==> src/rtl/ace_pkg.sv <==
// ACE snoop opcodes, CRRESP bit positions and the default snoop channel bundles.
package ace_pkg;

    localparam logic [3:0] SNP_READ_ONCE             = 4'b0000;
    localparam logic [3:0] SNP_READ_SHARED           = 4'b0001;
    localparam logic [3:0] SNP_READ_CLEAN            = 4'b0010;
    localparam logic [3:0] SNP_READ_NOT_SHARED_DIRTY = 4'b0011;
    localparam logic [3:0] SNP_READ_UNIQUE           = 4'b0111;
    localparam logic [3:0] SNP_CLEAN_SHARED          = 4'b1000;
    localparam logic [3:0] SNP_CLEAN_INVALID         = 4'b1001;
    localparam logic [3:0] SNP_MAKE_INVALID          = 4'b1101;

    localparam int CR_DT  = 0;
    localparam int CR_ERR = 1;
    localparam int CR_PD  = 2;
    localparam int CR_IS  = 3;
    localparam int CR_WU  = 4;

    localparam int ACE_ADDR_W = 64;
    localparam int ACE_DATA_W = 64;

    typedef struct packed {
        logic [ACE_ADDR_W-1:0] addr;
        logic [3:0]            snoop;
        logic [2:0]            prot;
    } ac_chan_t;

    typedef struct packed {
        logic     ac_valid;
        ac_chan_t ac;
        logic     cr_ready;
        logic     cd_ready;
    } snoop_req_t;

    typedef struct packed {
        logic [ACE_DATA_W-1:0] data;
        logic                  last;
    } cd_chan_t;

    typedef struct packed {
        logic     ac_ready;
        logic     cr_valid;
        logic [4:0] cr_resp;
        logic     cd_valid;
        cd_chan_t cd;
    } snoop_resp_t;

    function automatic logic snoop_supported(input logic [3:0] snoop);
        case (snoop)
            SNP_READ_ONCE, SNP_READ_SHARED, SNP_READ_CLEAN, SNP_READ_NOT_SHARED_DIRTY,
            SNP_READ_UNIQUE, SNP_CLEAN_SHARED, SNP_CLEAN_INVALID, SNP_MAKE_INVALID:
                return 1'b1;
            default:
                return 1'b0;
        endcase
    endfunction

endpackage

==> src/rtl/ace_snoop_resp_decode.sv <==
// Maps snoop opcode plus tag lookup result to CRRESP and the new cache line state.
module ace_snoop_resp_decode
    import ace_pkg::*;
(
    input  logic [3:0] snoop,
    input  logic       hit,
    input  logic       dirty,
    input  logic       shared,
    output logic [4:0] cr_resp,
    output logic       upd_req,
    output logic       upd_inval,
    output logic       upd_clean,
    output logic       upd_shared
);

    always_comb begin
        cr_resp    = '0;
        upd_req    = 1'b0;
        upd_inval  = 1'b0;
        upd_clean  = 1'b0;
        upd_shared = 1'b0;
        // A miss or an unknown opcode answers with an all-zero response and leaves the line alone.
        if (hit && snoop_supported(snoop)) begin
            cr_resp[CR_WU] = !shared;
            case (snoop)
                SNP_READ_ONCE: begin
                    cr_resp[CR_DT] = 1'b1;
                    cr_resp[CR_IS] = 1'b1;
                end
                SNP_READ_SHARED, SNP_READ_CLEAN, SNP_READ_NOT_SHARED_DIRTY: begin
                    cr_resp[CR_DT] = 1'b1;
                    cr_resp[CR_PD] = dirty;
                    cr_resp[CR_IS] = 1'b1;
                    upd_req        = 1'b1;
                    upd_shared     = 1'b1;
                    upd_clean      = 1'b1;
                end
                SNP_READ_UNIQUE: begin
                    cr_resp[CR_DT] = 1'b1;
                    cr_resp[CR_PD] = dirty;
                    upd_req        = 1'b1;
                    upd_inval      = 1'b1;
                end
                SNP_CLEAN_INVALID: begin
                    cr_resp[CR_DT] = dirty;
                    cr_resp[CR_PD] = dirty;
                    upd_req        = 1'b1;
                    upd_inval      = 1'b1;
                end
                SNP_CLEAN_SHARED: begin
                    cr_resp[CR_DT] = dirty;
                    cr_resp[CR_PD] = dirty;
                    cr_resp[CR_IS] = 1'b1;
                    upd_req        = dirty;
                    upd_clean      = dirty;
                end
                SNP_MAKE_INVALID: begin
                    upd_req        = 1'b1;
                    upd_inval      = 1'b1;
                end
                default: ;
            endcase
        end
    end

endmodule

==> src/rtl/ace_snoop_responder.sv <==
// Single-outstanding ACE snoop responder: AC accept, tag lookup, CR response,
// line data streamed beat by beat on CD, then the cache line state update.
module ace_snoop_responder
    import ace_pkg::*;
#(
    parameter int unsigned AxiAddrWidth    = ACE_ADDR_W,
    parameter int unsigned AxiDataWidth    = ACE_DATA_W,
    parameter int unsigned DcacheLineWidth = 256,
    parameter type snoop_req_t  = ace_pkg::snoop_req_t,
    parameter type snoop_resp_t = ace_pkg::snoop_resp_t,
    localparam int BeatsPerLine = (DcacheLineWidth / AxiDataWidth) < 1 ? 1 : int'(DcacheLineWidth / AxiDataWidth),
    localparam int BeatW        = BeatsPerLine > 1 ? $clog2(BeatsPerLine) : 1
) (
    input  logic                    clk_i,
    input  logic                    rst_i,
    input  snoop_req_t              snoop_req_i,
    output snoop_resp_t             snoop_resp_o,
    output logic                    lookup_valid_o,
    input  logic                    lookup_ready_i,
    output logic [AxiAddrWidth-1:0] lookup_addr_o,
    input  logic                    lookup_hit_i,
    input  logic                    lookup_dirty_i,
    input  logic                    lookup_shared_i,
    output logic                    data_req_o,
    output logic [BeatW-1:0]        data_beat_o,
    input  logic [AxiDataWidth-1:0] data_rdata_i,
    output logic                    upd_valid_o,
    input  logic                    upd_ready_i,
    output logic                    upd_inval_o,
    output logic                    upd_clean_o,
    output logic                    upd_shared_o,
    output logic [2:0]              dbg_state
);

    localparam logic [2:0] ST_IDLE   = 3'd0;
    localparam logic [2:0] ST_LOOKUP = 3'd1;
    localparam logic [2:0] ST_RESP   = 3'd2;
    localparam logic [2:0] ST_DRD    = 3'd3;
    localparam logic [2:0] ST_DWR    = 3'd4;
    localparam logic [2:0] ST_UPDATE = 3'd5;

    localparam logic [BeatW-1:0] LastBeat = BeatW'(BeatsPerLine - 1);

    logic [2:0]              state_q;
    logic [BeatW-1:0]        beat_q;
    logic                    rd_wait_q;
    logic [AxiAddrWidth-1:0] addr_q;
    logic [3:0]              snoop_q;
    logic [4:0]              cr_resp_q;
    logic                    upd_req_q, inval_q, clean_q, shared_q;
    logic [AxiDataWidth-1:0] cd_data_q;

    logic [4:0] dec_cr_resp;
    logic       dec_upd_req, dec_inval, dec_clean, dec_shared;
    logic       unused_prot;

    assign unused_prot = ^snoop_req_i.ac.prot;

    ace_snoop_resp_decode u_decode (
        .snoop      (snoop_q),
        .hit        (lookup_hit_i),
        .dirty      (lookup_dirty_i),
        .shared     (lookup_shared_i),
        .cr_resp    (dec_cr_resp),
        .upd_req    (dec_upd_req),
        .upd_inval  (dec_inval),
        .upd_clean  (dec_clean),
        .upd_shared (dec_shared)
    );

    // Handshakes: a transfer happens on a rising edge where valid and ready are both 1;
    // valid and its payload never change while the partner holds ready low.
    always_ff @(posedge clk_i or posedge rst_i) begin
        if (rst_i) begin
            state_q   <= ST_IDLE;
            beat_q    <= '0;
            rd_wait_q <= 1'b0;
            addr_q    <= '0;
            snoop_q   <= '0;
            cr_resp_q <= '0;
            upd_req_q <= 1'b0;
            inval_q   <= 1'b0;
            clean_q   <= 1'b0;
            shared_q  <= 1'b0;
            cd_data_q <= '0;
        end else begin
            case (state_q)
                ST_IDLE: if (snoop_req_i.ac_valid) begin
                    addr_q  <= snoop_req_i.ac.addr[AxiAddrWidth-1:0];
                    snoop_q <= snoop_req_i.ac.snoop;
                    state_q <= ST_LOOKUP;
                end
                ST_LOOKUP: if (lookup_ready_i) begin
                    cr_resp_q <= dec_cr_resp;
                    upd_req_q <= dec_upd_req;
                    inval_q   <= dec_inval;
                    clean_q   <= dec_clean;
                    shared_q  <= dec_shared;
                    state_q   <= ST_RESP;
                end
                ST_RESP: if (snoop_req_i.cr_ready) begin
                    if (cr_resp_q[CR_DT])  state_q <= ST_DRD;
                    else if (upd_req_q)    state_q <= ST_UPDATE;
                    else                   state_q <= ST_IDLE;
                end
                // First DRD cycle issues the read, second captures the data that arrives a cycle later.
                ST_DRD: begin
                    if (!rd_wait_q) begin
                        rd_wait_q <= 1'b1;
                    end else begin
                        rd_wait_q <= 1'b0;
                        cd_data_q <= data_rdata_i;
                        state_q   <= ST_DWR;
                    end
                end
                ST_DWR: if (snoop_req_i.cd_ready) begin
                    if (beat_q == LastBeat) begin
                        beat_q  <= '0;
                        state_q <= upd_req_q ? ST_UPDATE : ST_IDLE;
                    end else begin
                        beat_q  <= beat_q + 1'b1;
                        state_q <= ST_DRD;
                    end
                end
                ST_UPDATE: if (upd_ready_i) state_q <= ST_IDLE;
                default: state_q <= ST_IDLE;
            endcase
        end
    end

    always_comb begin
        snoop_resp_o          = '0;
        snoop_resp_o.ac_ready = (state_q == ST_IDLE) && !rst_i;
        snoop_resp_o.cr_valid = (state_q == ST_RESP);
        snoop_resp_o.cr_resp  = cr_resp_q;
        snoop_resp_o.cd_valid = (state_q == ST_DWR);
        snoop_resp_o.cd.data  = cd_data_q;
        snoop_resp_o.cd.last  = (state_q == ST_DWR) && (beat_q == LastBeat);
    end

    assign lookup_valid_o = (state_q == ST_LOOKUP);
    assign lookup_addr_o  = addr_q;
    assign data_req_o     = (state_q == ST_DRD) && !rd_wait_q;
    assign data_beat_o    = beat_q;
    assign upd_valid_o    = (state_q == ST_UPDATE);
    assign upd_inval_o    = inval_q;
    assign upd_clean_o    = clean_q;
    assign upd_shared_o   = shared_q;
    assign dbg_state      = state_q;

endmodule

==> config.mk <==
export PLATFORM = asap7
export DESIGN_NAME = ace_snoop_responder
export DESIGN_NICKNAME = d
export VERILOG_FILES = /design/src/rtl/ace_pkg.sv /design/src/rtl/ace_snoop_resp_decode.sv /design/src/rtl/ace_snoop_responder.sv
export SDC_FILE = /design/constraint.sdc
export NUM_CORES = 1
export LEC_CHECK = 0
export BUFFER_PORTS_ARGS = -buffer_cell BUFx2_ASAP7_75t_R
export CORE_MARGIN = 1
export CORE_UTILIZATION = 46
export CORNER = TC
export DETAILED_ROUTE_END_ITERATION = 10
export GPL_TIMING_DRIVEN = 0
export PLACE_DENSITY = 0.78
export SLEW_MARGIN = 10
export SYNTH_ARGS = -nofsm -noshare
export SYNTH_HDL_FRONTEND = slang
export SYNTH_HIERARCHICAL = 1
export SYNTH_MINIMUM_KEEP_SIZE = 0
export SYNTH_SLANG_ARGS = --single-unit
==> constraint.sdc <==
# times in ps, capacitances in fF
create_clock -name clk_i -period 457 [get_ports clk_i]
set_clock_uncertainty 5 [all_clocks]
set_input_delay 0 -clock clk_i [delete_from_list [all_inputs] [get_ports clk_i]]
set_output_delay 0 -clock clk_i [all_outputs]
set_load 1 [all_outputs]
==> results of run 1 <==
final timing paths:
check                           slack (ps)                 to  depth (start not counted)            start
max in group asynchronous              304         snoop_q[2]                          8            rst_i
worst max-delay path                   106   snoop_resp_o[72]                          6     dbg_state[2]
min in group asynchronous               10      cd_data_q[59]                          7            rst_i
worst min register to register          77        upd_inval_o                          3      upd_inval_o
worst min-delay path                   -16  lookup_addr_o[57]                          5  snoop_req_i[66]
worst max register to register         146      cd_data_q[20]                          8     dbg_state[2]
registers in the layout (all words and copies together), names as in the netlist, 2 cells and up:
| signal | count |
|---|---|
| cd_data_q | 64 |
| data_beat_o | 2 |
| dbg_state | 3 |
| cr_resp_q | 5 |
| snoop_q | 4 |
| lookup_addr_o | 64 |
metrics by stage:
stage	setup slack (ps)	power, mW	util (%)
2_1_floorplan	178	1.57	-
3_3_place_gp	75.8	1.88	61.1
3_5_place_dp	176	1.89	61.5
4_1_cts	110	2.40	72.7
5_1_grt	93.8	2.68	83.0
6_report	106	2.62	83.0
kinds of logic after synthesis:
kind of cell              count (synthesis)
other                                     2
buffers and inverters                   195
and+or+nand+nor                          99
DFF                                     147
AOI/OAI and AO/OA                       243
xor gates and xnor gates                  2
cell type report:
class                      instances  area share (%)
buffer                            43            2.67
clock buffer                      20            2.15
clock inverter                    12           0.894
inverter                         152            3.82
multi-input combinational        344            18.5
sequential                       147            31.3
tap                              108            1.77
tie                              148            3.64
timing repair buffer             848            35.2
where the power goes:
group	leakage [nW]	switching (mW)	total (mW)	internal (mW)
Combinational	102	0.623	1.47	0.843
Sequential	27.5	0.112	0.797	0.685
Clock	7.08	0.169	0.355	0.186
worst max-delay path: cells and delay by family (launching register included):
kind,cells,cell delay [ps]
buf+inv,4,111
flops,1,85
simple gates,2,60
cell usage after synthesis, types with 4 or more instances:
| cell | n |
|---|---|
| AND2x2 | 8 |
| AND3x1 | 11 |
| AO21x1 | 84 |
| BUFx12f | 7 |
| BUFx2 | 21 |
| BUFx3 | 14 |
| DFFASRHQNx1 | 147 |
| INVx1 | 148 |
| NAND2x1 | 67 |
| NOR2x1 | 5 |
| OA21x2 | 147 |
| OR2x2 | 4 |
metal layers:
| layer | track usage (%) | vias up | wire, um |
|---|---|---|---|
| M7 | 0 | - | 0 |
| M6 | 0 | 0 | 0 |
| M5 | 3.03 | 2 | 175 |
| M4 | 6.19 | 192 | 606 |
| M3 | 23.7 | 1247 | 1930 |
| M2 | 25.1 | 5776 | 1050 |
| M1 | - | 4028 | - |
repair_timing:
| item | in CTS | in global routing |
|---|---|---|
| endpoints found under the hold margin | 293 | 146 |
| endpoints found under the setup margin | 0 | 0 |
| hold buffers | 254 | 304 |
==> impl_metrics.tcl, run 1 <==
set metrics [dict create \
    postSynth.asyncResetShare_pct 100 \
    tightestPinTransition_ps 137 \
    netlist_instances 688 \
    antenna_cells 0 \
    drt_wl_total_um 3760 \
    setup_tns_ps 0 \
    vias_per_cell 6.17 \
    status "complete, but fails checks" \
    crit_path_max_incr_delay_ps 85 \
    worst_setup_path_end_kind "output port" \
    syn_area_sq_um 100 \
    start_util_pct 46.8 \
    port_buffers 288 \
    max_freq_mhz 2850 \
    yosysWarnings 33 \
    avgSynthCellArea_sq_um 0.146 \
    hp-class "in2reg" \
    grt_start_max_net_pins 66 \
    violations "negative hold slack" \
    cts_buffers 17 \
    seqCellArea_sq_um 55.7 \
    cts.repair.resized 0 \
    drc 0 \
    worst_hold_slack_ps -15.8 \
    clk_pin_slew_ps 16 \
    grt_pass1_vias 8740 \
    post-synth-top-area-fraction_pct 55.6 \
    drtAntennaViolNets 0 \
    cts_setup_buffers 0 \
    synth_area_leaders "DFFASRHQNx1 56%, OA21x2 15%, AO21x1 7.3%, INVx1 6.5%, NAND2x1 5.8%" \
    rsz0062_at_grt "false" \
    path_class "reg2out" \
    vias 11200 \
    setup_viol 0 \
    synth_compound_area_share_pct 23.8 \
    p_leak_nw 136 \
    dieArea_sq_um 281 \
    synth_fa_ha_area_share_pct 0 \
    critPathMaxFanout 10 \
    ios 293 \
    yosysSeqAreaShare_pct 55.6 \
    insertion_delay_ps 85 \
    worstPathRequired_ps 452 \
    drive_gt1_share_pct 63.8 \
    core.rowCount 54 \
    h-tree-depth 4 \
    ctsLongestPathBuffers 2 \
    drtPass1Iterations 4 \
    hold_viol_final 67 \
    layout_common_cells "868 x BUFx2, 147 x INVx1, 147 x OA21x2, 147 x DFFASRHQNx1, 147 x TIEHIx1" \
    crit_slowest_cell "DFFASRHQNx1" \
    start_kind "flip-flop" \
    cp_common_cell "BUFx3" \
    overflow 0 \
    multiInputGateArea_sq_um 32.9 \
    placed_area_sq_um 132 \
    synth_comb_area_leader "compound AO/OA/AOI/OAI gates" \
    die-width_um 16.8 \
    ir_drop_mv 5.68 \
    power_density_nw_per_um2 14700 \
    nNetsFinal 1846 \
    finalCritPeriodShare_pct 76.7 \
    dp.cells 1232 \
    drv_cap 0 \
    synthSimpleGateAreaFrac_pct 8.73 \
    crit_arrival_ps 346 \
    core_region_area_sq_um 214 \
    timing.slew.headroom_pct 57.1 \
    final_cells 1822 \
    finalCriticalPeriod_ps 351 \
    synth_ff_type "DFFASRHQNx1" \
    cts-root-buf "BUFx4" \
    synth_xor_area_share_pct 0.320 \
    synthToLayoutAreaGrowth_pct 77.4 \
    die_y_um 16.8 \
    place_hpwl_um 1830 \
    grt_usage_pct 11.8 \
    crit_path_cell_trace "AND3x1 > BUFx3 > BUFx3 > BUFx3 > AND2x2 > BUFx2" \
    routed_wire_length_per_instance_um 2.06 \
    fillCellCount 680 \
    synth_top_area_cell "DFFASRHQNx1" \
    cts_tree "built" \
    gp_congestion 0.571 \
    grt_pass1_wl_um 4310 \
    mostFrequentLayoutCell "BUFx2" \
    slew_viol_final 0 \
    finalInstanceArea_sq_um 178 \
    synth_seq_cells 147 \
    clock_sinks 147 \
    synth_cell_types 28 \
    drt-initial-drc-count 259 \
]
Note: power is estimated with default switching activity, not from simulation.
==> inputs of run 2 (changes only) <==
- CORE_UTILIZATION: 46 -> 51
- PLACE_DENSITY: 0.78 -> 0.82
- clock period: 457 -> 324 ps (I/O delays scaled with it)
==> run 2 against run 1 <==
Against the previous run:
- the flow finishes with violations (negative hold slack, negative setup slack)
- sequential power increased by 43%
- cell count down 0.38%
- register-to-register slack got worse by 150 ps
==> impl_metrics.tcl, run 2 (synthesis gave the netlist of run 1 again) <==
set metrics [dict create \
    status "complete, but fails checks" \
    violations "negative hold slack, negative setup slack" \
    finalCritPeriodShare_pct 100 \
    cp_num_buf_inv 5 \
    synthToLayoutAreaGrowth_pct 76.6 \
    start_util_pct 52.0 \
    drt_wl_total_um 4260 \
    gp_congestion 0.549 \
    p_leak_nw 136 \
    ctsLongestPathBuffers 2 \
    cts_tree "built" \
    grt_pass1_wl_um 4430 \
    grt_pass1_vias 8674 \
    fillCellCount 535 \
    drive_gt1_share_pct 63.8 \
    timing.slew.headroom_pct 47.6 \
    setup_viol 3 \
    path_class "reg2reg" \
    final_util_pct 91.9 \
    crit_path_cell_trace "BUFx3 > AND3x1 > BUFx3 > NAND2x2 > BUFx3 > BUFx3 > OA21x2 > BUFx2" \
    worst_setup_path_end_kind "flip-flop" \
    finalWorstSetupSlack_ps -0.895 \
    critPathMaxFanout 25 \
    clk_pin_slew_ps 17 \
    drc 0 \
    critical_path.top_delay_family "buffers and inverters" \
    finalCriticalPeriod_ps 325 \
    crit_slowest_cell "DFFASRHQNx1" \
    cts-root-buf "BUFx4" \
    cp_common_cell "BUFx3" \
    drv_cap 0 \
    nNetsFinal 1846 \
    hp-class "in2reg" \
    antenna_cells 0 \
    drtAntennaViolNets 0 \
    setup_tns_ps -2.13 \
    ios 293 \
    tightestPinTransition_ps 168 \
    core.rowCount 51 \
    power_density_nw_per_um2 21000 \
    cts_buffers 17 \
    grt_start_max_net_pins 66 \
    place_hpwl_um 1830 \
    power.total_mw 3.72 \
    crit_path_max_incr_delay_ps 57 \
    dieArea_sq_um 257 \
    worst_hold_slack_ps -28.2 \
    port_buffers 288 \
    grt_usage_pct 13.2 \
    m3_length_um 2160 \
    overflow 0 \
    core_region_area_sq_um 193 \
    routed_wire_length_per_instance_um 2.35 \
    die-width_um 16.0 \
    drtPass1Iterations 5 \
    dp.cells 1226 \
    insertion_delay_ps 84 \
    layout_common_cells "869 x BUFx2, 147 x INVx1, 147 x OA21x2, 147 x DFFASRHQNx1, 147 x TIEHIx1" \
    crit_arrival_ps 383 \
    max_freq_mhz 3080 \
    h-tree-depth 4 \
    mostFrequentLayoutCell "BUFx2" \
    slew_viol_final 0 \
    drt-initial-drc-count 250 \
    wl_m2_um 1070 \
    hold_viol_final 46 \
    worstPathRequired_ps 382 \
    final_cells 1815 \
    vias_per_cell 6.53 \
    ir_drop_mv 9.48 \
    start_kind "flip-flop" \
    die_y_um 16.0 \
    vias 11800 \
    clock_sinks 147 \
    wl_m4_um 789 \
    cts.repair.resized 0 \
]
[run 2: cell types whose count changed in the layout (fill, tap and decap cells not counted), sizes merged]
cell / before / now
INV: 162 / 163
CKINVDC: 2 / 0
[run 2: cell type report]
type	instances	area (sq um)	share of cell area, %
tie	148	6.47	3.66
sequential	147	55.7	31.5
timing repair buffer	850	62.7	35.4
clock inverter	11	0.962	0.544
multi-input combinational	344	32.9	18.6
clock buffer	20	3.82	2.16
inverter	152	6.79	3.84
tap	102	2.97	1.68
buffer	41	4.56	2.58
[run 2: through the flow]
| step | hold slack [ps] | worst slack (ps) | area (sq um) |
|---|---|---|---|
| global placement | 22.2 | -52.1 | 131 |
| finish | -28.2 | -0.895 | 177 |
| CTS | -65.6 | 10.6 | 155 |
| global route | -31.1 | -4.71 | 177 |
| detailed placement | 15.9 | 45.4 | 132 |
| floorplan | 1.78 | 45.4 | 107 |
[run 2: final timing paths]
check / start / to / slack, ps / cells past startpoint
max reg2reg: dbg_state[1] / lookup_addr_o[36] / -0.9 / 8
min: snoop_req_i[51] / lookup_addr_o[42] / -28 / 4
min in group asynchronous: rst_i / cd_data_q[22] / 16 / 7
max in group asynchronous: rst_i / cd_data_q[1] / 218 / 7
max: dbg_state[1] / lookup_addr_o[36] / -0.9 / 8
min reg2reg: upd_shared_o / upd_shared_o / 77 / 3
[run 2: power by group]
part | total (mW) | switching [mW] | leakage (nW) | internal (mW)
Combinational | 2.10 | 0.920 | 102 | 1.18
Clock | 0.489 | 0.231 | 6.77 | 0.258
Sequential | 1.14 | 0.170 | 27.5 | 0.966
[run 2: worst register-to-register path: stages, from the launching register on]
cell,delay (ps)
DFFASRHQNx1,57
BUFx3,29
AND3x1,21
BUFx3,36
NAND2x2,41
BUFx3,35
BUFx3,34
OA21x2,27
BUFx2,19
[run 2: repair_timing]
| item | CTS | global route |
|---|---|---|
| endpoints found under the setup margin | 1 | 1 |
| endpoints found under the hold margin | 293 | 146 |
| hold buffers | 254 | 305 |
| setup buffers | 1 | 0 |
[run 2: layer usage]
metal  GRT usage [%]  vias up  share of wire [%]
M1                 -     4027                  -
M2              28.6     6000                 25
M3              26.1     1561                 51
M4              7.03      255                 19
M5              3.61        2                5.5
M6                 0        2                  0
M7                 0        -              0.070
==> inputs of run 3 (changes only) <==
- CELL_PAD_IN_SITES_DETAIL_PLACEMENT: not set -> 1
- CELL_PAD_IN_SITES_GLOBAL_PLACEMENT: not set -> 2
- CORE_UTILIZATION: 51 -> 32
- PLACE_DENSITY: 0.82 -> not set
- PLACE_DENSITY_LB_ADDON: not set -> 0.1
==> run 3 against run 2 <==
Against the previous run:
- the flow finishes with violations (negative hold slack)
- cell count increased by 2.3%
- wire length down 15%
- first-iteration DRC count down 18%
- count of clock-buffer cells in the layout up 3
- combinational power down 4%
- sequential share of layout area shrank 0.41 points
- maximum frequency rose by 6.0%
- clock power up 4.3%
- global-route usage down 3.8 points
- flip-flop and latch count is the same
- via count decreased by 11%
- critical endpoint is now snoop_resp_o[72]
- highest routed layer is now M5
==> impl_metrics.tcl, run 3 (synthesis gave the netlist of run 1 again) <==
set metrics [dict create \
    status "complete, but fails checks" \
    violations "negative hold slack" \
    final_cells 1856 \
    ios 293 \
    path_class "reg2out" \
    gp_congestion 0.556 \
    drc 0 \
    dieArea_sq_um 388 \
    core.rowCount 65 \
    hp-class "in2reg" \
    antenna_cells 0 \
    timing.slew.headroom_pct 37.8 \
    drtPass1Iterations 2 \
    cts-root-buf "BUFx4" \
    layout_common_cells "881 x BUFx2, 147 x INVx1, 147 x OA21x2, 147 x DFFASRHQNx1, 147 x TIEHIx1" \
    port_buffers 288 \
    start_util_pct 32.3 \
    die_y_um 19.7 \
    drv_cap 0 \
    r2r_start "dbg_state[2]" \
    crit_start "dbg_state[1]" \
    grt_pass1_vias 9017 \
    max_freq_mhz 3260 \
    vias_per_cell 5.65 \
    insertion_delay_ps 86 \
    worst_setup_path_end_kind "output port" \
    worstPathRequired_ps 319 \
    start_kind "flip-flop" \
    die-width_um 19.7 \
    ir_drop_mv 4.73 \
    placed_area_sq_um 132 \
    setup_viol 0 \
    routed_wire_length_per_instance_um 1.95 \
    final_util_pct 57.9 \
    clock_sinks 147 \
    rsz0062_at_grt "false" \
    drtAntennaViolNets 0 \
    finalCriticalPeriod_ps 306 \
    nNetsFinal 1858 \
    fillCellCount 2587 \
    grt_usage_pct 9.48 \
    grt_pass1_wl_um 4660 \
    overflow 0 \
    h-tree-depth 4 \
    drt-initial-drc-count 204 \
    synthToLayoutAreaGrowth_pct 78.9 \
    worst_hold_slack_ps -17.4 \
    mostFrequentLayoutCell "BUFx2" \
    place_hpwl_um 2040 \
    crit_arrival_ps 301 \
    ctsLongestPathBuffers 2 \
    min_from "data_rdata_i[51]" \
    cts_buffers 17 \
    finalCritPeriodShare_pct 94.6 \
    vias 10500 \
    dp.cells 1254 \
    hold_viol_final 60 \
    grt_start_max_net_pins 61 \
    core_region_area_sq_um 310 \
    drt_wl_total_um 3620 \
    critPathMaxFanout 16 \
    power.total_mw 3.64 \
    slew_viol_final 0 \
    power_density_nw_per_um2 20300 \
    finalInstanceArea_sq_um 179 \
    clk_pin_slew_ps 16 \
    drive_gt1_share_pct 64.1 \
    p_leak_nw 137 \
    cts_tree "built" \
    tightestPinTransition_ps 199 \
]
-- run 3: cell count changes in the layout (fill, tap and decap cells not counted), sizes merged --
cell,change
BUF,+15
CKINVDC,+1
INV,-3
-- run 3: routing by layer --
metal / wire length (um) / global-route usage, %
M4: 390 / 4.60
M5: 175 / 3.74
M2: 1290 / 21.2
M6: 0 / 0
M7: 0 / 0
M3: 1770 / 17.4
-- run 3: area by class of cell --
| cell class | count | area, sq um | area share [%] |
|---|---|---|---|
| Tap cell | 130 | 3.79 | 2.11 |
| Buffer | 42 | 4.74 | 2.64 |
| Sequential cell | 147 | 55.7 | 31.1 |
| Multi-Input combinational cell | 344 | 32.9 | 18.4 |
| Tie cell | 148 | 6.47 | 3.61 |
| Clock inverter | 9 | 1.02 | 0.569 |
| Inverter | 152 | 6.79 | 3.79 |
| Clock buffer | 23 | 4.30 | 2.40 |
| Timing Repair Buffer | 861 | 63.5 | 35.4 |
-- run 3: worst paths after layout --
| path | endpoint | slack (ps) | cells past startpoint |
|---|---|---|---|
| max | snoop_resp_o[72] | 18 | 6 |
| min | cd_data_q[51] | -17 | 5 |
| min reg2reg | upd_shared_o | 77 | 3 |
| max reg2reg | cd_data_q[13] | 23 | 9 |
| min in group asynchronous | cd_data_q[22] | 7 | 7 |
| max in group asynchronous | upd_shared_o | 213 | 7 |
-- run 3: critical path, stage by stage (launching register included) --
cell	delay [ps]
DFFASRHQNx1	55
BUFx3	28
AND3x1	28
BUFx5	33
BUFx6f	28
AND2x2	21
BUFx2	18
-- run 3: report_power, final --
part	total (mW)	leakage, nW	switching [mW]	internal [mW]
Sequential	1.11	27.5	0.145	0.966
Clock	0.510	7.29	0.226	0.284
Combinational	2.02	103	0.829	1.19
-- run 3: stage by stage --
stage	setup slack, ps	setup TNS [ps]
global route	2.29	0
finish	17.6	0
global placement	-78.9	-78.9
CTS	0.354	0
floorplan	45.4	0
detailed placement	43.0	0
-- run 3: what timing repair did --
action / 4_1_cts / 5_1_grt
setup buffers: 1 / 0
hold endpoints to repair: 293 / 146
hold buffers: 260 / 310
setup endpoints to repair: 1 / 1
gates resized for setup: 0 / 4
